--- src/rtl/rx_cmd_pkg.sv ---
// ----------------------------------------------------------------------------
// rx_cmd_pkg : event codes, ASCII constants, FSM states, byte classifier   rev 1.0
// ----------------------------------------------------------------------------
`default_nettype none

package rx_cmd_pkg;

  localparam logic [2:0] EV_NONE   = 3'd0;
  localparam logic [2:0] EV_Q25    = 3'd1;
  localparam logic [2:0] EV_D10    = 3'd2;
  localparam logic [2:0] EV_SEL    = 3'd3;
  localparam logic [2:0] EV_CANCEL = 3'd4;
  localparam logic [2:0] EV_ERR    = 3'd5;

  localparam logic [7:0] ASC_0  = 8'h30;
  localparam logic [7:0] ASC_9  = 8'h39;
  localparam logic [7:0] ASC_Q  = 8'h51;
  localparam logic [7:0] ASC_D  = 8'h44;
  localparam logic [7:0] ASC_S  = 8'h53;
  localparam logic [7:0] ASC_C  = 8'h43;
  localparam logic [7:0] ASC_SP = 8'h20;
  localparam logic [7:0] ASC_CR = 8'h0D;
  localparam logic [7:0] ASC_LF = 8'h0A;

  typedef enum logic [0:0] {
    ST_IDLE  = 1'b0,
    ST_ENTRY = 1'b1
  } state_t;

  typedef enum logic [2:0] {
    CL_BAD    = 3'd0,
    CL_DIGIT  = 3'd1,
    CL_Q25    = 3'd2,
    CL_D10    = 3'd3,
    CL_SEL    = 3'd4,
    CL_CANCEL = 3'd5,
    CL_WS     = 3'd6
  } byte_class_t;

  function automatic byte_class_t classify(input logic [7:0] b, input logic fold);
    logic [7:0]  u;
    byte_class_t c;
    u = b;
    // Only the four command letters fold; every other lowercase byte stays BAD.
    if (fold && (b == 8'h71 || b == 8'h64 || b == 8'h73 || b == 8'h63))
      u = b & 8'hDF;
    if (u >= ASC_0 && u <= ASC_9)                      c = CL_DIGIT;
    else if (u == ASC_Q)                               c = CL_Q25;
    else if (u == ASC_D)                               c = CL_D10;
    else if (u == ASC_S)                               c = CL_SEL;
    else if (u == ASC_C)                               c = CL_CANCEL;
    else if (u == ASC_SP || u == ASC_CR || u == ASC_LF) c = CL_WS;
    else                                               c = CL_BAD;
    return c;
  endfunction

endpackage

`default_nettype wire

--- src/rtl/rx_evt_fifo.sv ---
// ----------------------------------------------------------------------------
// rx_evt_fifo : synchronous event FIFO, power-of-two depth, zero head when empty   rev 1.0
// ----------------------------------------------------------------------------
`default_nettype none

module rx_evt_fifo #(
  parameter  int WIDTH = 6,
  parameter  int DEPTH = 4,
  localparam int AW    = $clog2(DEPTH)
) (
  input  logic             clk,
  input  logic             reset_n,
  input  logic             push,
  input  logic [WIDTH-1:0] din,
  input  logic             pop,
  output logic [WIDTH-1:0] dout,
  output logic             full,
  output logic             empty
);

  logic [WIDTH-1:0] mem [DEPTH];
  logic [AW:0]      wr_ptr;
  logic [AW:0]      rd_ptr;
  logic             do_push;
  logic             do_pop;

  assign empty   = (wr_ptr == rd_ptr);
  assign full    = (wr_ptr[AW] != rd_ptr[AW]) && (wr_ptr[AW-1:0] == rd_ptr[AW-1:0]);
  assign do_pop  = pop && !empty;
  // A pop in the same cycle frees the slot, so a push at full is still taken.
  assign do_push = push && (!full || do_pop);
  assign dout    = empty ? '0 : mem[rd_ptr[AW-1:0]];

  always_ff @(posedge clk) begin
    if (do_push)
      mem[wr_ptr[AW-1:0]] <= din;
  end

  always_ff @(posedge clk or negedge reset_n) begin
    if (!reset_n) begin
      wr_ptr <= '0;
      rd_ptr <= '0;
    end else begin
      if (do_push) wr_ptr <= wr_ptr + 1'b1;
      if (do_pop)  rd_ptr <= rd_ptr + 1'b1;
    end
  end

endmodule

`default_nettype wire

--- src/rtl/rx_cmd_parser.sv ---
// ----------------------------------------------------------------------------
// rx_cmd_parser : UART command decoder with multi-digit item entry and event FIFO   rev 1.0
// ----------------------------------------------------------------------------
`default_nettype none

module rx_cmd_parser
  import rx_cmd_pkg::*;
#(
  parameter  int MAX_ITEM   = 7,
  parameter  int FIFO_DEPTH = 4,
  parameter  int CASE_FOLD  = 1,
  localparam int ITEM_W     = $clog2(MAX_ITEM + 1)
) (
  input  logic              clk,
  input  logic              reset_n,
  input  logic              rx_dv,
  input  logic [7:0]        rx_byte,
  input  logic              ev_ready,
  input  logic              ovf_clr,
  output logic              ev_valid,
  output logic [2:0]        ev_type,
  output logic [ITEM_W-1:0] ev_item,
  output logic [ITEM_W-1:0] item_pend,
  output logic              entry_act,
  output logic [7:0]        dout,
  output logic              echo_pulse,
  output logic              ovf
);

  localparam int ACC_W  = ITEM_W + 4;
  localparam int FIFO_W = 3 + ITEM_W;
  localparam int MUL_W  = ACC_W + 4;

  state_t              state;
  state_t              state_nx;
  logic [ACC_W-1:0]    acc;
  logic [ACC_W-1:0]    acc_nx;
  byte_class_t         cls;
  logic [3:0]          digit;
  logic [MUL_W-1:0]    acc_mul;
  logic                push_req;
  logic [2:0]          push_type;
  logic [ITEM_W-1:0]   push_item;
  logic                fifo_full;
  logic                fifo_empty;
  logic                pop;
  logic                drop;
  logic [FIFO_W-1:0]   head;

  assign cls     = classify(rx_byte, CASE_FOLD != 0);
  assign digit   = rx_byte[3:0];
  // Widened so an out-of-range entry is caught before truncation to ITEM_W.
  assign acc_mul = (MUL_W'(acc) * MUL_W'(10)) + MUL_W'(digit);

  always_comb begin
    state_nx  = state;
    acc_nx    = acc;
    push_req  = 1'b0;
    push_type = EV_NONE;
    push_item = '0;
    if (rx_dv) begin
      case (state)
        ST_IDLE: begin
          case (cls)
            CL_DIGIT: begin
              acc_nx   = ACC_W'(digit);
              state_nx = ST_ENTRY;
            end
            CL_Q25:    begin push_req = 1'b1; push_type = EV_Q25;    end
            CL_D10:    begin push_req = 1'b1; push_type = EV_D10;    end
            CL_SEL:    begin push_req = 1'b1; push_type = EV_ERR;    end
            CL_CANCEL: begin push_req = 1'b1; push_type = EV_CANCEL; end
            CL_WS:     ;
            default:   begin push_req = 1'b1; push_type = EV_ERR;    end
          endcase
        end
        ST_ENTRY: begin
          case (cls)
            CL_DIGIT: begin
              if (acc_mul > MUL_W'(MAX_ITEM)) begin
                push_req  = 1'b1;
                push_type = EV_ERR;
                acc_nx    = '0;
                state_nx  = ST_IDLE;
              end else begin
                acc_nx = acc_mul[ACC_W-1:0];
              end
            end
            CL_SEL: begin
              push_req  = 1'b1;
              push_type = EV_SEL;
              push_item = acc[ITEM_W-1:0];
              acc_nx    = '0;
              state_nx  = ST_IDLE;
            end
            CL_CANCEL: begin
              push_req  = 1'b1;
              push_type = EV_CANCEL;
              acc_nx    = '0;
              state_nx  = ST_IDLE;
            end
            CL_Q25:  begin push_req = 1'b1; push_type = EV_Q25; end
            CL_D10:  begin push_req = 1'b1; push_type = EV_D10; end
            CL_WS:   ;
            default: begin
              push_req  = 1'b1;
              push_type = EV_ERR;
              acc_nx    = '0;
              state_nx  = ST_IDLE;
            end
          endcase
        end
        default: begin
          state_nx = ST_IDLE;
          acc_nx   = '0;
        end
      endcase
    end
  end

  always_ff @(posedge clk or negedge reset_n) begin
    if (!reset_n) begin
      state <= ST_IDLE;
      acc   <= '0;
    end else begin
      state <= state_nx;
      acc   <= acc_nx;
    end
  end

  always_ff @(posedge clk or negedge reset_n) begin
    if (!reset_n) begin
      dout       <= '0;
      echo_pulse <= 1'b0;
    end else begin
      echo_pulse <= rx_dv;
      if (rx_dv)
        dout <= rx_byte;
    end
  end

  assign pop  = ev_valid && ev_ready;
  assign drop = push_req && fifo_full && !pop;

  always_ff @(posedge clk or negedge reset_n) begin
    if (!reset_n)
      ovf <= 1'b0;
    else if (drop)
      ovf <= 1'b1;
    else if (ovf_clr)
      ovf <= 1'b0;
  end

  rx_evt_fifo #(
    .WIDTH (FIFO_W),
    .DEPTH (FIFO_DEPTH)
  ) u_fifo (
    .clk     (clk),
    .reset_n (reset_n),
    .push    (push_req),
    .din     ({push_type, push_item}),
    .pop     (pop),
    .dout    (head),
    .full    (fifo_full),
    .empty   (fifo_empty)
  );

  assign ev_valid  = !fifo_empty;
  assign ev_type   = head[FIFO_W-1:ITEM_W];
  assign ev_item   = head[ITEM_W-1:0];
  assign item_pend = acc[ITEM_W-1:0];
  assign entry_act = (state == ST_ENTRY);

endmodule

`default_nettype wire

--- config.mk ---
export PLATFORM = asap7
export DESIGN_NAME = rx_cmd_parser
export DESIGN_NICKNAME = d
export VERILOG_FILES = /design/src/rtl/rx_cmd_pkg.sv /design/src/rtl/rx_evt_fifo.sv /design/src/rtl/rx_cmd_parser.sv
export SDC_FILE = /design/constraint.sdc
export NUM_CORES = 1
export LEC_CHECK = 0
export ABC_CLOCK_PERIOD_IN_PS = 470
export BUFFER_PORTS_ARGS = -buffer_cell BUFx2_ASAP7_75t_R
export CORE_UTILIZATION = 35
export CORNER = TC
export CTS_BUF_LIST = BUFx8_ASAP7_75t_R
export DETAILED_ROUTE_END_ITERATION = 12
export MAX_ROUTING_LAYER = M5
export PLACE_DENSITY_LB_ADDON = 0.3
export SLEW_MARGIN = 30
export SYNTH_ARGS = -nofsm -noshare
export SYNTH_HDL_FRONTEND = slang
export SYNTH_SLANG_ARGS = --single-unit
--- constraint.sdc ---
# times in ps, capacitances in fF
create_clock -name clk -period 470 [get_ports clk]
set_input_delay 94 -clock clk [delete_from_list [all_inputs] [get_ports clk]]
set_output_delay 94 -clock clk [all_outputs]
set_load 1 [all_outputs]
==> results of run 1 <==
-- kinds of logic after synthesis --
family | Yosys count | share of synthesized area [%]
DFF | 45 | 37.2
buffers and inverters | 68 | 9.46
AOI/OAI and AO/OA | 90 | 26.0
other | 1 | 0.109
and+or+nand+nor | 93 | 22.0
adders and majority gates | 3 | 1.52
xor gates and xnor gates | 9 | 3.66
-- cell usage after synthesis (2+ instances only) --
cell	number
AND2x2	14
AND3x1	6
AND4x1	2
AO211x2	2
AO21x1	13
AO21x2	8
AO221x1	2
AO31x2	2
AOI211x1	2
AOI21x1	2
BUFx2	10
BUFx3	6
BUFx6f	2
DFFASRHQNx1	21
DFFHQNx1	24
FAx1	3
INVx1	49
NAND2x1	19
NOR2x1	6
NOR2x2	4
OA211x2	15
OA21x2	20
OAI21x1	20
OR2x2	7
OR3x1	21
OR4x1	2
OR5x1	8
XNOR2x2	7
-- routing by layer --
layer	GRT usage, %	wire length (um)
M5	1.29	15
M6	-	0
M3	12.2	394
M7	-	0
M2	14.2	326
M4	1.44	45
-- worst reg2reg max path, stage by stage, from the launching register on --
cell and delay [ps]:
DFFASRHQNx1 62, INVx1 17, AND2x4 24, FAx1 25
INVx1 25, FAx1 62, AND4x1 23, OA21x2 18
OA211x2 44, OR5x1 73, NOR2x2 26, BUFx3 28
OAI21x1 11
-- area by class of cell --
cell class	count	area [um^2]	area share, %
Inverter	49	2.14	4.58
Sequential cell	45	15.0	31.9
Clock buffer	5	0.875	1.87
Timing Repair Buffer	47	3.69	7.88
Tie cell	21	0.919	1.96
Clock inverter	3	0.510	1.09
Tap cell	78	2.27	4.86
Multi-Input combinational cell	195	21.5	45.8
-- power groups by stage --
stage / clock network, mW / logic (mW) / registers [mW]
after floorplan: 0 / 0.207 / 0.168
after global placement: 0 / 0.248 / 0.172
after detailed placement: 0 / 0.250 / 0.172
after CTS: 0.0869 / 0.251 / 0.169
after global routing: 0.0895 / 0.262 / 0.170
final: 0.0857 / 0.248 / 0.168
-- worst paths after layout --
path                                    end  slack (ps)  cells past startpoint
min in group asynchronous           dout[3]          53                      1
setup reg to reg           u_fifo.mem[3][2]          28                     12
setup / recovery           u_fifo.mem[3][2]          28                     12
max in group asynchronous               ovf         391                      1
hold reg to reg            u_fifo.mem[3][0]          52                      1
hold / removal             u_fifo.mem[3][0]          52                      1
-- metrics by stage --
stage / setup WS [ps] / instance area [um^2] / TNS [ps] / hold slack [ps]
floorplan: -11.3 / 41.3 / -17.7 / 50.2
global placement: -3.29 / 45.4 / -5.52 / 51.6
detailed placement: -9.45 / 45.4 / -75.1 / 51.9
CTS: 28.4 / 46.8 / 0 / 51.7
global route: 7.46 / 46.8 / 0 / 50.8
finish: 27.8 / 46.8 / 0 / 51.6
-- registers in the layout (all words and copies together), names as in the netlist --
| signal | flops |
|---|---|
| acc | 4 |
| ovf | 1 |
| dout | 8 |
| entry_act | 1 |
| u_fifo.rd_ptr | 3 |
| u_fifo.mem | 24 |
| echo_pulse | 1 |
| u_fifo.wr_ptr | 3 |
==> impl_results.md, run 1 <==
- Filler cells: 569
- Residual DRC count: 0
- TritonCTS Buffers: 5
- Sequential cell area fraction in the yosys report: 37.2%
- CP peak stage delay: 72 ps
- CP Max Fanout: 7
- Main flop type after synthesis: DFFHQNx1
- Minimum period implied by the final worst setup slack: 442 ps
- Routability Congestion: 0.582
- Yosys top cell by area: DFFASRHQNx1
- Outcome: finished, final reports clean
- Max rail drop VDD: 3.78 mV
- Most frequent cells in the layout: INVx1 (49), BUFx2 (33), DFFHQNx1 (24)
- Final Core Density: 41.6%
- Syn. warnings: 1
- Post-layout nets: 380
- WP data required: 515 ps
- Synth Cell Area: 40.2 um^2
- Root Buffer: BUFx8
- Die area: 162 um^2
- Worst Setup End Kind: flip-flop
- Hold Path Origin: u_fifo.mem[3][0]
- FFs w/ async S/R, synth: 46.7%
- Slew @ Worst Pin: 107 ps
- MaxCap Viol Count: 0
- Critical Path AT: 487 ps
- Sequential share of power: 33.5%
- Power Dens Cells: 10700 nW/um^2
- Vias/cell: 6.30
- Unrepaired setup endpoints after global routing: false
- Max-slew headroom: 66.6%
- Post-Syn Area per Cell: 0.130 um^2
- Comb pwr share: 49.5%
- Critical-path cell list: INVx1, AND2x4, FAx1, INVx1, FAx1, AND4x1, OA21x2, OA211x2, OR5x1, NOR2x2, BUFx3, OAI21x1
- Top-area cell type share of the netlist area: 19.8%
- Pre-antenna DRT Iters: 4
- IO buf count: 33
- Hold Buf Count CTS: 0
- Final Skew: 3.27 ps
- HP Class: reg2reg
- Chip width: 12.7 um
- Period utilisation layout: 94.1%
- Final Slew Violations: 0
- Crit path buffers/inverters: 3
- Worst path slowest cell: OR5x1
- Post-CTS Setup Bufs: 0
- Final HPWL DP: 601 um
- TritonCTS clock tree: built
- Non-filler cells, final: 443
- Area Growth Syn to Fin: 16.5%
- CP top delay family: simple AND/OR/NAND/NOR gates
- CTS Buffer Depth: 2
- Largest net degree at the start of global routing: 33
- Worst r2r src: acc[0]
- Share of layout cells above drive strength 1: 37.3%
- Post_cts resized: 0
- Commonest non-fill, non-tap cell in the layout: INVx1
- Synthesized instance count: 309
- IO Pins: 34
- Grt ovf: 0
- First-pass GRT wire length: 1.27 mm
- F_max: 2260 MHz
- Sw frac: 35.2%
- Hold Vio Cnt, Final: 0
- Internal Power: 0.325 mW
- Flops & latches, synth: 45
- Clock tree sinks: 45
- GRT Total Usage: 7.82%
- Synth top area cells: DFFASRHQNx1 (20%), DFFHQNx1 (17%), OAI21x1 (5.8%)
- DR vias: 2793
- P_sw: 0.177 mW
- Endpoints failing setup: 0
- Power share of the clock group: 17.1%
- Antenna diode count: 0
- Crit. Startpoint: acc[0]
- H-Tree Depth: 2
- Leakage: 36.7 nW
- Number of rows in the core area: 39
- Clock transition at path regs: 20 ps
- Overall power: 0.502 mW
- Die Y: 12.7 um
- Count of cell types in the netlist: 40
- DRT antenna net count: 0
- Starting Density: 35.7%
- Vias in the first global route: 2651
- Setup CP Type: reg2reg
- Total wire length: 781 um
- Initial DRC count: 103
- Skew-Pair Late Insertion Delay: 50 ps
- Startpoint types: flip-flop
- Mean routed wirelength per cell: 1.76 um
- Placed Instances: 435
- Core Box Area: 113 um^2
No activity file was read; power rests on OpenSTA's default activity.
==> inputs of run 2 (changes only) <==
- ABC_AREA: default -> 1
==> impl_results.md, run 2 <==
- Slew @ Worst Pin: 118 ps (+11.4 ps)
- MaxCap Viol Count: 0 (unchanged)
- Most frequent cells after synthesis: INVx1 (48), NOR2x1 (48), AO21x1 (28)
- Die Y: 13.0 um (+2.3%)
- Post-Syn Area per Cell: 0.130 um^2 (about the same)
- Hold_ws: 51.7 ps (+0.158 ps)
- Core Box Area: 118 um^2 (+5.2%)
- Clock transition at path regs: 19 ps (-2 ps)
- Flops & latches, synth: 45 (unchanged)
- Synthesized instance count: 326 (+5.5%)
- Vias in the first global route: 2694 (+1.6%)
- Share of layout cells above drive strength 1: 25.3% (-12 points)
- Sequential cell area fraction in the yosys report: 35.2% (-2.0 points)
- Most frequent cells in the layout: INVx1 (48), NOR2x1 (48), BUFx2 (33)
- WP data required: 513 ps (-2 ps)
- Grt ovf: 0 (unchanged)
- Worst Setup End Kind: flip-flop
- Placed Instances: 452 (+3.9%)
- Pre-antenna DRT Iters: 3 (-1)
- Startpoint types: flip-flop
- IO Pins: 34 (unchanged)
- Overall power: 0.498 mW (-0.89%)
- Total wire length: 751 um (-3.8%)
- Initial DRC count: 78 (-24%)
- TritonCTS clock tree: built
- Unrepaired setup endpoints after global routing: false
- Non-filler cells, final: 460 (+3.8%)
- CP Max Fanout: 9 (+2)
- DR vias: 2725 (-2.4%)
- Synth Cell Area: 42.4 um^2 (+5.5%)
- Final HPWL DP: 592 um (-1.4%)
- Max-slew headroom: 63.1% (-3.6 points)
- Root Buffer: BUFx8
- XOR/XNOR share of the synthesized area: 3.81% (+0.15 points)
- Crit. Startpoint: acc[0]
- Skew-Pair Late Insertion Delay: 49 ps (about the same)
- Syn. warnings: 1 (unchanged)
- Max rail drop VDD: 5.63 mV (+49%)
- Post-CTS Setup Bufs: 0 (unchanged)
- Outcome: finished, final reports clean
- R2r setup slk: 25 ps (-3 ps)
- Post-layout nets: 395 (+3.9%)
- Yosys top cell by area: DFFASRHQNx1
- Simple-gate share of the synthesized area: 25.7% (+3.7 points)
- Hold Vio Cnt, Final: 0 (unchanged)
- IO buf count: 33 (unchanged)
- Worst r2r src: acc[0]
- Minimum period implied by the final worst setup slack: 445 ps (+3.19 ps)
- Main flop type after synthesis: DFFHQNx1
- Dpl cell area: 47.2 um^2 (+3.8%)
- Antenna diode count: 0 (unchanged)
- First-pass GRT wire length: 1.26 mm (-0.79%)
- Max reg flops: 24 (unchanged)
- Final Skew: 2.74 ps (-0.529 ps)
- Final Slew Violations: 0 (unchanged)
- Power Dens Cells: 10300 nW/um^2 (-3.9%)
- CTS Buffer Depth: 2 (unchanged)
- Routability Congestion: 0.524 (-9.9%)
- Post-synthesis compound-gate area fraction: 23.8% (-2.2 points)
- Hold Path Origin: u_fifo.mem[0][0]
- Top-area cell type share of the netlist area: 18.8% (-1.0 points)
- DRT antenna net count: 0 (unchanged)
- Mean routed wirelength per cell: 1.63 um (-7.4%)
- Leakage: 34.7 nW (-5.4%)
- Starting Density: 35.8% (+0.13 points)
- Vias/cell: 5.92 (-6.0%)
- Endpoints failing setup: 0 (unchanged)
- Critical Path AT: 489 ps (about the same)
- Setup CP Type: reg2reg
- Synth top area cells: DFFASRHQNx1 (19%), DFFHQNx1 (16%), NOR2x1 (9.9%)
- TritonCTS Buffers: 5 (unchanged)
- Final Cell Area: 48.3 um^2 (+3.1%)
- Filler cells: 629 (+11%)
- Area Growth Syn to Fin: 13.7%
- Period utilisation layout: 94.8% (+0.68 points)
- H-Tree Depth: 2 (unchanged)
- Largest family of logic cells by synthesized area: simple AND/OR/NAND/NOR gates
- Clock tree sinks: 45 (unchanged)
- Die area: 169 um^2 (+4.7%)
- Number of rows in the core area: 40 (+2.6%)
- Hold Buf Count CTS: 0 (unchanged)
- Largest net degree at the start of global routing: 26 (-21%)
- HP Class: reg2reg
- FFs w/ async S/R, synth: 46.7% (unchanged)
- Chip width: 13.0 um (+2.3%)
- GRT Total Usage: 7.61% (-0.21 points)
- Count of cell types in the netlist: 38 (-5.0%)
- Adder-cell share of the synthesized area: 1.44% (-0.080 points)
- Residual DRC count: 0 (unchanged)
- F_max: 2250 MHz (-0.72%)
==> run 2: power breakdown <==
part           total [mW]  internal (mW)  switching [mW]
combinational       0.247          0.113           0.134
sequential          0.171          0.147          0.0232
clock              0.0800         0.0390          0.0410
total               0.498          0.299           0.198
==> run 2: area by class of cell <==
cell class / instances / area (um^2) / area share [%]
Tap cell: 80 / 2.33 / 4.83
Sequential cell: 45 / 15.0 / 31.0
Clock inverter: 3 / 0.219 / 0.453
Tie cell: 21 / 0.919 / 1.90
Timing Repair Buffer: 41 / 3.22 / 6.67
Clock buffer: 5 / 0.875 / 1.81
Inverter: 54 / 2.51 / 5.19
Multi-Input combinational cell: 211 / 23.2 / 48.1
==> run 2: worst max-delay path, stage by stage, from the launching register on <==
cell and delay, ps:
DFFASRHQNx1 87, NOR2x1 24, FAx1 25, INVx1 20, FAx1 48, AND4x1 38, OAI21x1 21, NOR3x2 23
NOR2x2 20, NAND3x2 33, NOR2x2 31, BUFx6f 32, NAND3x1 18, OAI21x1 14
==> run 2: final timing paths <==
path,depth (start not counted),endpoint
max,13,u_fifo.mem[0][2]
max reg2reg,13,u_fifo.mem[0][2]
min,1,u_fifo.mem[0][0]
max in group asynchronous,1,acc[2]
min reg2reg,1,u_fifo.mem[0][0]
min in group asynchronous,1,dout[2]
==> run 2: through the flow <==
step                      util (%)  setup WS, ps  setup TNS (ps)
after floorplan                  -          19.4               0
after global placement        39.8          5.61               0
after detailed placement      39.8         -1.07           -5.95
after CTS                     40.8          20.7               0
after global routing          40.8          4.07               0
final                         40.8          24.6               0
==> run 2: what timing repair did <==
item / 4_1_cts / 5_1_grt
hold endpoints to repair: 0 / 0
resized for setup: 0 / 1
setup endpoints to repair: 0 / 9
==> run 2: logic make-up (layout without fill, tap and decap cells) <==
kind of cell / Yosys count / after routing
AOI/OAI and AO/OA: 94 / 94
xor gates and xnor gates: 10 / 10
adders and majority gates: 3 / 3
buffers and inverters: 69 / 103
DFF: 45 / 45
other: 1 / 21
and+or+nand+nor: 104 / 104
==> run 2: metal layers <==
layer  up-vias  track usage, %  routed length, um
M1        1111               -                  -
M2        1508            13.5                326
M3          85            11.6                360
M4          21            1.68                 40
M5           0            1.68                 23
M6           0               -                  0
M7           -               -                  0
==> inputs of run 3 (changes only) <==
- CORE_MARGIN: default -> 3
==> impl_results.md, run 3 (synthesized netlist as in run 2, its figures left out) <==
- Minimum period implied by the final worst setup slack: 438 ps (-6.89 ps)
- Critical-path cell list: INVx1, FAx1, INVx1, FAx1, AND4x1, OAI21x1, NOR3x2, NOR2x2, NAND3x2, NOR2x2, BUFx3, NAND3x1, OAI21x1
- Max reg flops: 24 (unchanged)
- Grt ovf: 0 (unchanged)
- DRT antenna net count: 0 (unchanged)
- Number of rows in the core area: 39 (-2.5%)
- Critical Path AT: 484 ps (-5 ps)
- Final Slew Violations: 0 (unchanged)
- Setup CP Type: reg2reg
- Pre-antenna DRT Iters: 2 (-1)
- Crit path buffers/inverters: 3 (+1)
- Non-filler cells, final: 460 (unchanged)
- Die area: 289 um^2 (+71%)
- Residual DRC count: 0 (unchanged)
- IO buf count: 33 (unchanged)
- Worst r2r src: acc[1]
- Power Dens Cells: 10400 nW/um^2 (+0.59%)
- First-pass GRT wire length: 1.31 mm (+4.0%)
- Initial DRC count: 49 (-37%)
- Mean routed wirelength per cell: 1.77 um (+8.4%)
- Skew-Pair Late Insertion Delay: 50 ps (about the same)
- Critical Path Sink: u_fifo.mem[2][4]
- Reg2reg end: u_fifo.mem[2][4]
- Clock tree sinks: 45 (unchanged)
- P_sw: 0.203 mW (+2.3%)
- Clock transition at path regs: 19 ps (about the same)
- Placed Instances: 452 (unchanged)
- Vias in the first global route: 2588 (-3.9%)
- F_max: 2280 MHz (+1.6%)
- Final HPWL DP: 676 um (+14%)
- H-Tree Depth: 2 (unchanged)
- Core Box Area: 115 um^2 (-2.5%)
- Die Y: 17.0 um (+31%)
- Worst path slowest cell: DFFASRHQNx1
- Routability Congestion: 0.529 (+0.92%)
- Hold Vio Cnt, Final: 0 (unchanged)
- Endpoints failing setup: 0 (unchanged)
- Largest net degree at the start of global routing: 26 (unchanged)
- DR vias: 2743 (+0.66%)
- Most frequent cells in the layout: INVx1 (48), NOR2x1 (48), BUFx2 (33)
- TritonCTS clock tree: built
- Area Growth Syn to Fin: 14.5%
- Outcome: finished, final reports clean
- Post_cts resized: 0 (unchanged)
- MaxCap Viol Count: 0 (unchanged)
- GRT Total Usage: 4.59% (-3.0 points)
- Sequential share of power: 33.6% (-0.7 points)
- Sw frac: 40.3% (+0.39 points)
- Root Buffer: BUFx8
- R2R cell count: 13 (unchanged)
- CTS Buffer Depth: 2 (unchanged)
- CP Max Fanout: 6 (-3)
- Starting Density: 36.8% (+0.92 points)
- TritonCTS Buffers: 5 (unchanged)
- Post-CTS Setup Bufs: 0 (unchanged)
- R2r setup slk: 32 ps (+7 ps)
- WP data required: 516 ps (+2 ps)
- Startpoint types: flip-flop
- Worst hold stages: 1 (unchanged)
- IO Pins: 34 (unchanged)
- Final Skew: 2.66 ps (-0.0837 ps)
- Internal Power: 0.301 mW (+0.63%)
- Leakage: 35.0 nW (+0.68%)
- Crit. path cell count: 13 (unchanged)
- Hold Buf Count CTS: 0 (unchanged)
- Period utilisation layout: 93.3% (-1.5 points)
- Max-slew headroom: 63.8% (+0.71 points)
- Post-layout nets: 397 (+0.51%)
- Unrepaired setup endpoints after global routing: false
- Antenna diode count: 0 (unchanged)
- Comb pwr share: 49.5% (about the same)
- Share of layout cells above drive strength 1: 25.7% (+0.39 points)
- CP top delay family: simple AND/OR/NAND/NOR gates
- Slew @ Worst Pin: 116 ps (-2.26 ps)
- Power share of the clock group: 16.9% (+0.8 points)
- Chip width: 17.0 um (+31%)
- Total wire length: 814 um (+8.4%)
- Max rail drop VDD: 5.49 mV (-2.6%)
- Worst Setup End Kind: flip-flop
- HP Class: reg2reg
- Crit. Startpoint: acc[1]
- Vias/cell: 5.96 (+0.66%)
- CP peak stage delay: 65 ps (-22 ps)
- Setup_tns: 0 ps (unchanged)
==> run 3: cell types whose count changed in the layout (fill, tap and decap cells not counted) <==
| cell | before | now |
|---|---|---|
| BUFx6f | 2 | 1 |
| INVx2 | 5 | 4 |
| CKINVDCx5p33 | 0 | 1 |
| INVx4 | 1 | 2 |
| BUFx3 | 6 | 9 |
| INVx3 | 2 | 1 |
==> run 3: area by class of cell <==
cell class / instances / area, um^2
Clock inverter: 3 / 0.510
Timing Repair Buffer: 43 / 3.34
Inverter: 54 / 2.49
Clock buffer: 5 / 0.875
Tap cell: 78 / 2.27
Sequential cell: 45 / 15.0
Fill cell: 595 / 66.8
Multi-Input combinational cell: 211 / 23.2
Tie cell: 21 / 0.919
==> run 3: power groups by stage <==
stage,Clock [mW],Sequential (mW),Combinational (mW)
after global routing,0.0901,0.172,0.265
after floorplan,0,0.164,0.221
after detailed placement,0,0.174,0.253
after global placement,0,0.174,0.251
final,0.0853,0.169,0.249
after CTS,0.0863,0.170,0.254
==> run 3: worst min path at each step <==
stage | startpoint | to | slack [ps]
6_report | u_fifo.mem[0][4] | u_fifo.mem[0][4] | 51
5_1_grt | ovf_clr | ovf | 49
4_1_cts | ovf_clr | ovf | 50
3_5_place_dp | u_fifo.mem[0][4] | u_fifo.mem[0][4] | 51
3_3_place_gp | u_fifo.mem[0][1] | u_fifo.mem[0][1] | 51
2_1_floorplan | u_fifo.mem[0][0] | u_fifo.mem[0][0] | 49
==> run 3: metal layers <==
metal	share of wire (%)	up-vias	GRT usage, %	wire, um
M1	-	1116	-	-
M2	41	1510	7.61	331
M3	48	92	6.80	387
M4	8.8	25	1.87	72
M5	2.9	0	0.873	24
M6	0	0	-	0
M7	0	-	-	0
==> run 3: stage by stage <==
| stage | utilization (%) | cell area (um^2) | hold WS [ps] | worst slack (ps) | power (mW) |
|---|---|---|---|---|---|
| final | 42.1 | 48.6 | 51.1 | 31.5 | 0.504 |
| after global routing | 42.1 | 48.6 | 48.9 | 10.5 | 0.527 |
| after CTS | 42.1 | 48.6 | 50.3 | 30.5 | 0.510 |
| after detailed placement | 40.9 | 47.2 | 51.3 | 3.12 | 0.427 |
| after global placement | 40.9 | 47.2 | 51.0 | 11.6 | 0.424 |
| after floorplan | - | 43.3 | 49.4 | 19.4 | 0.386 |
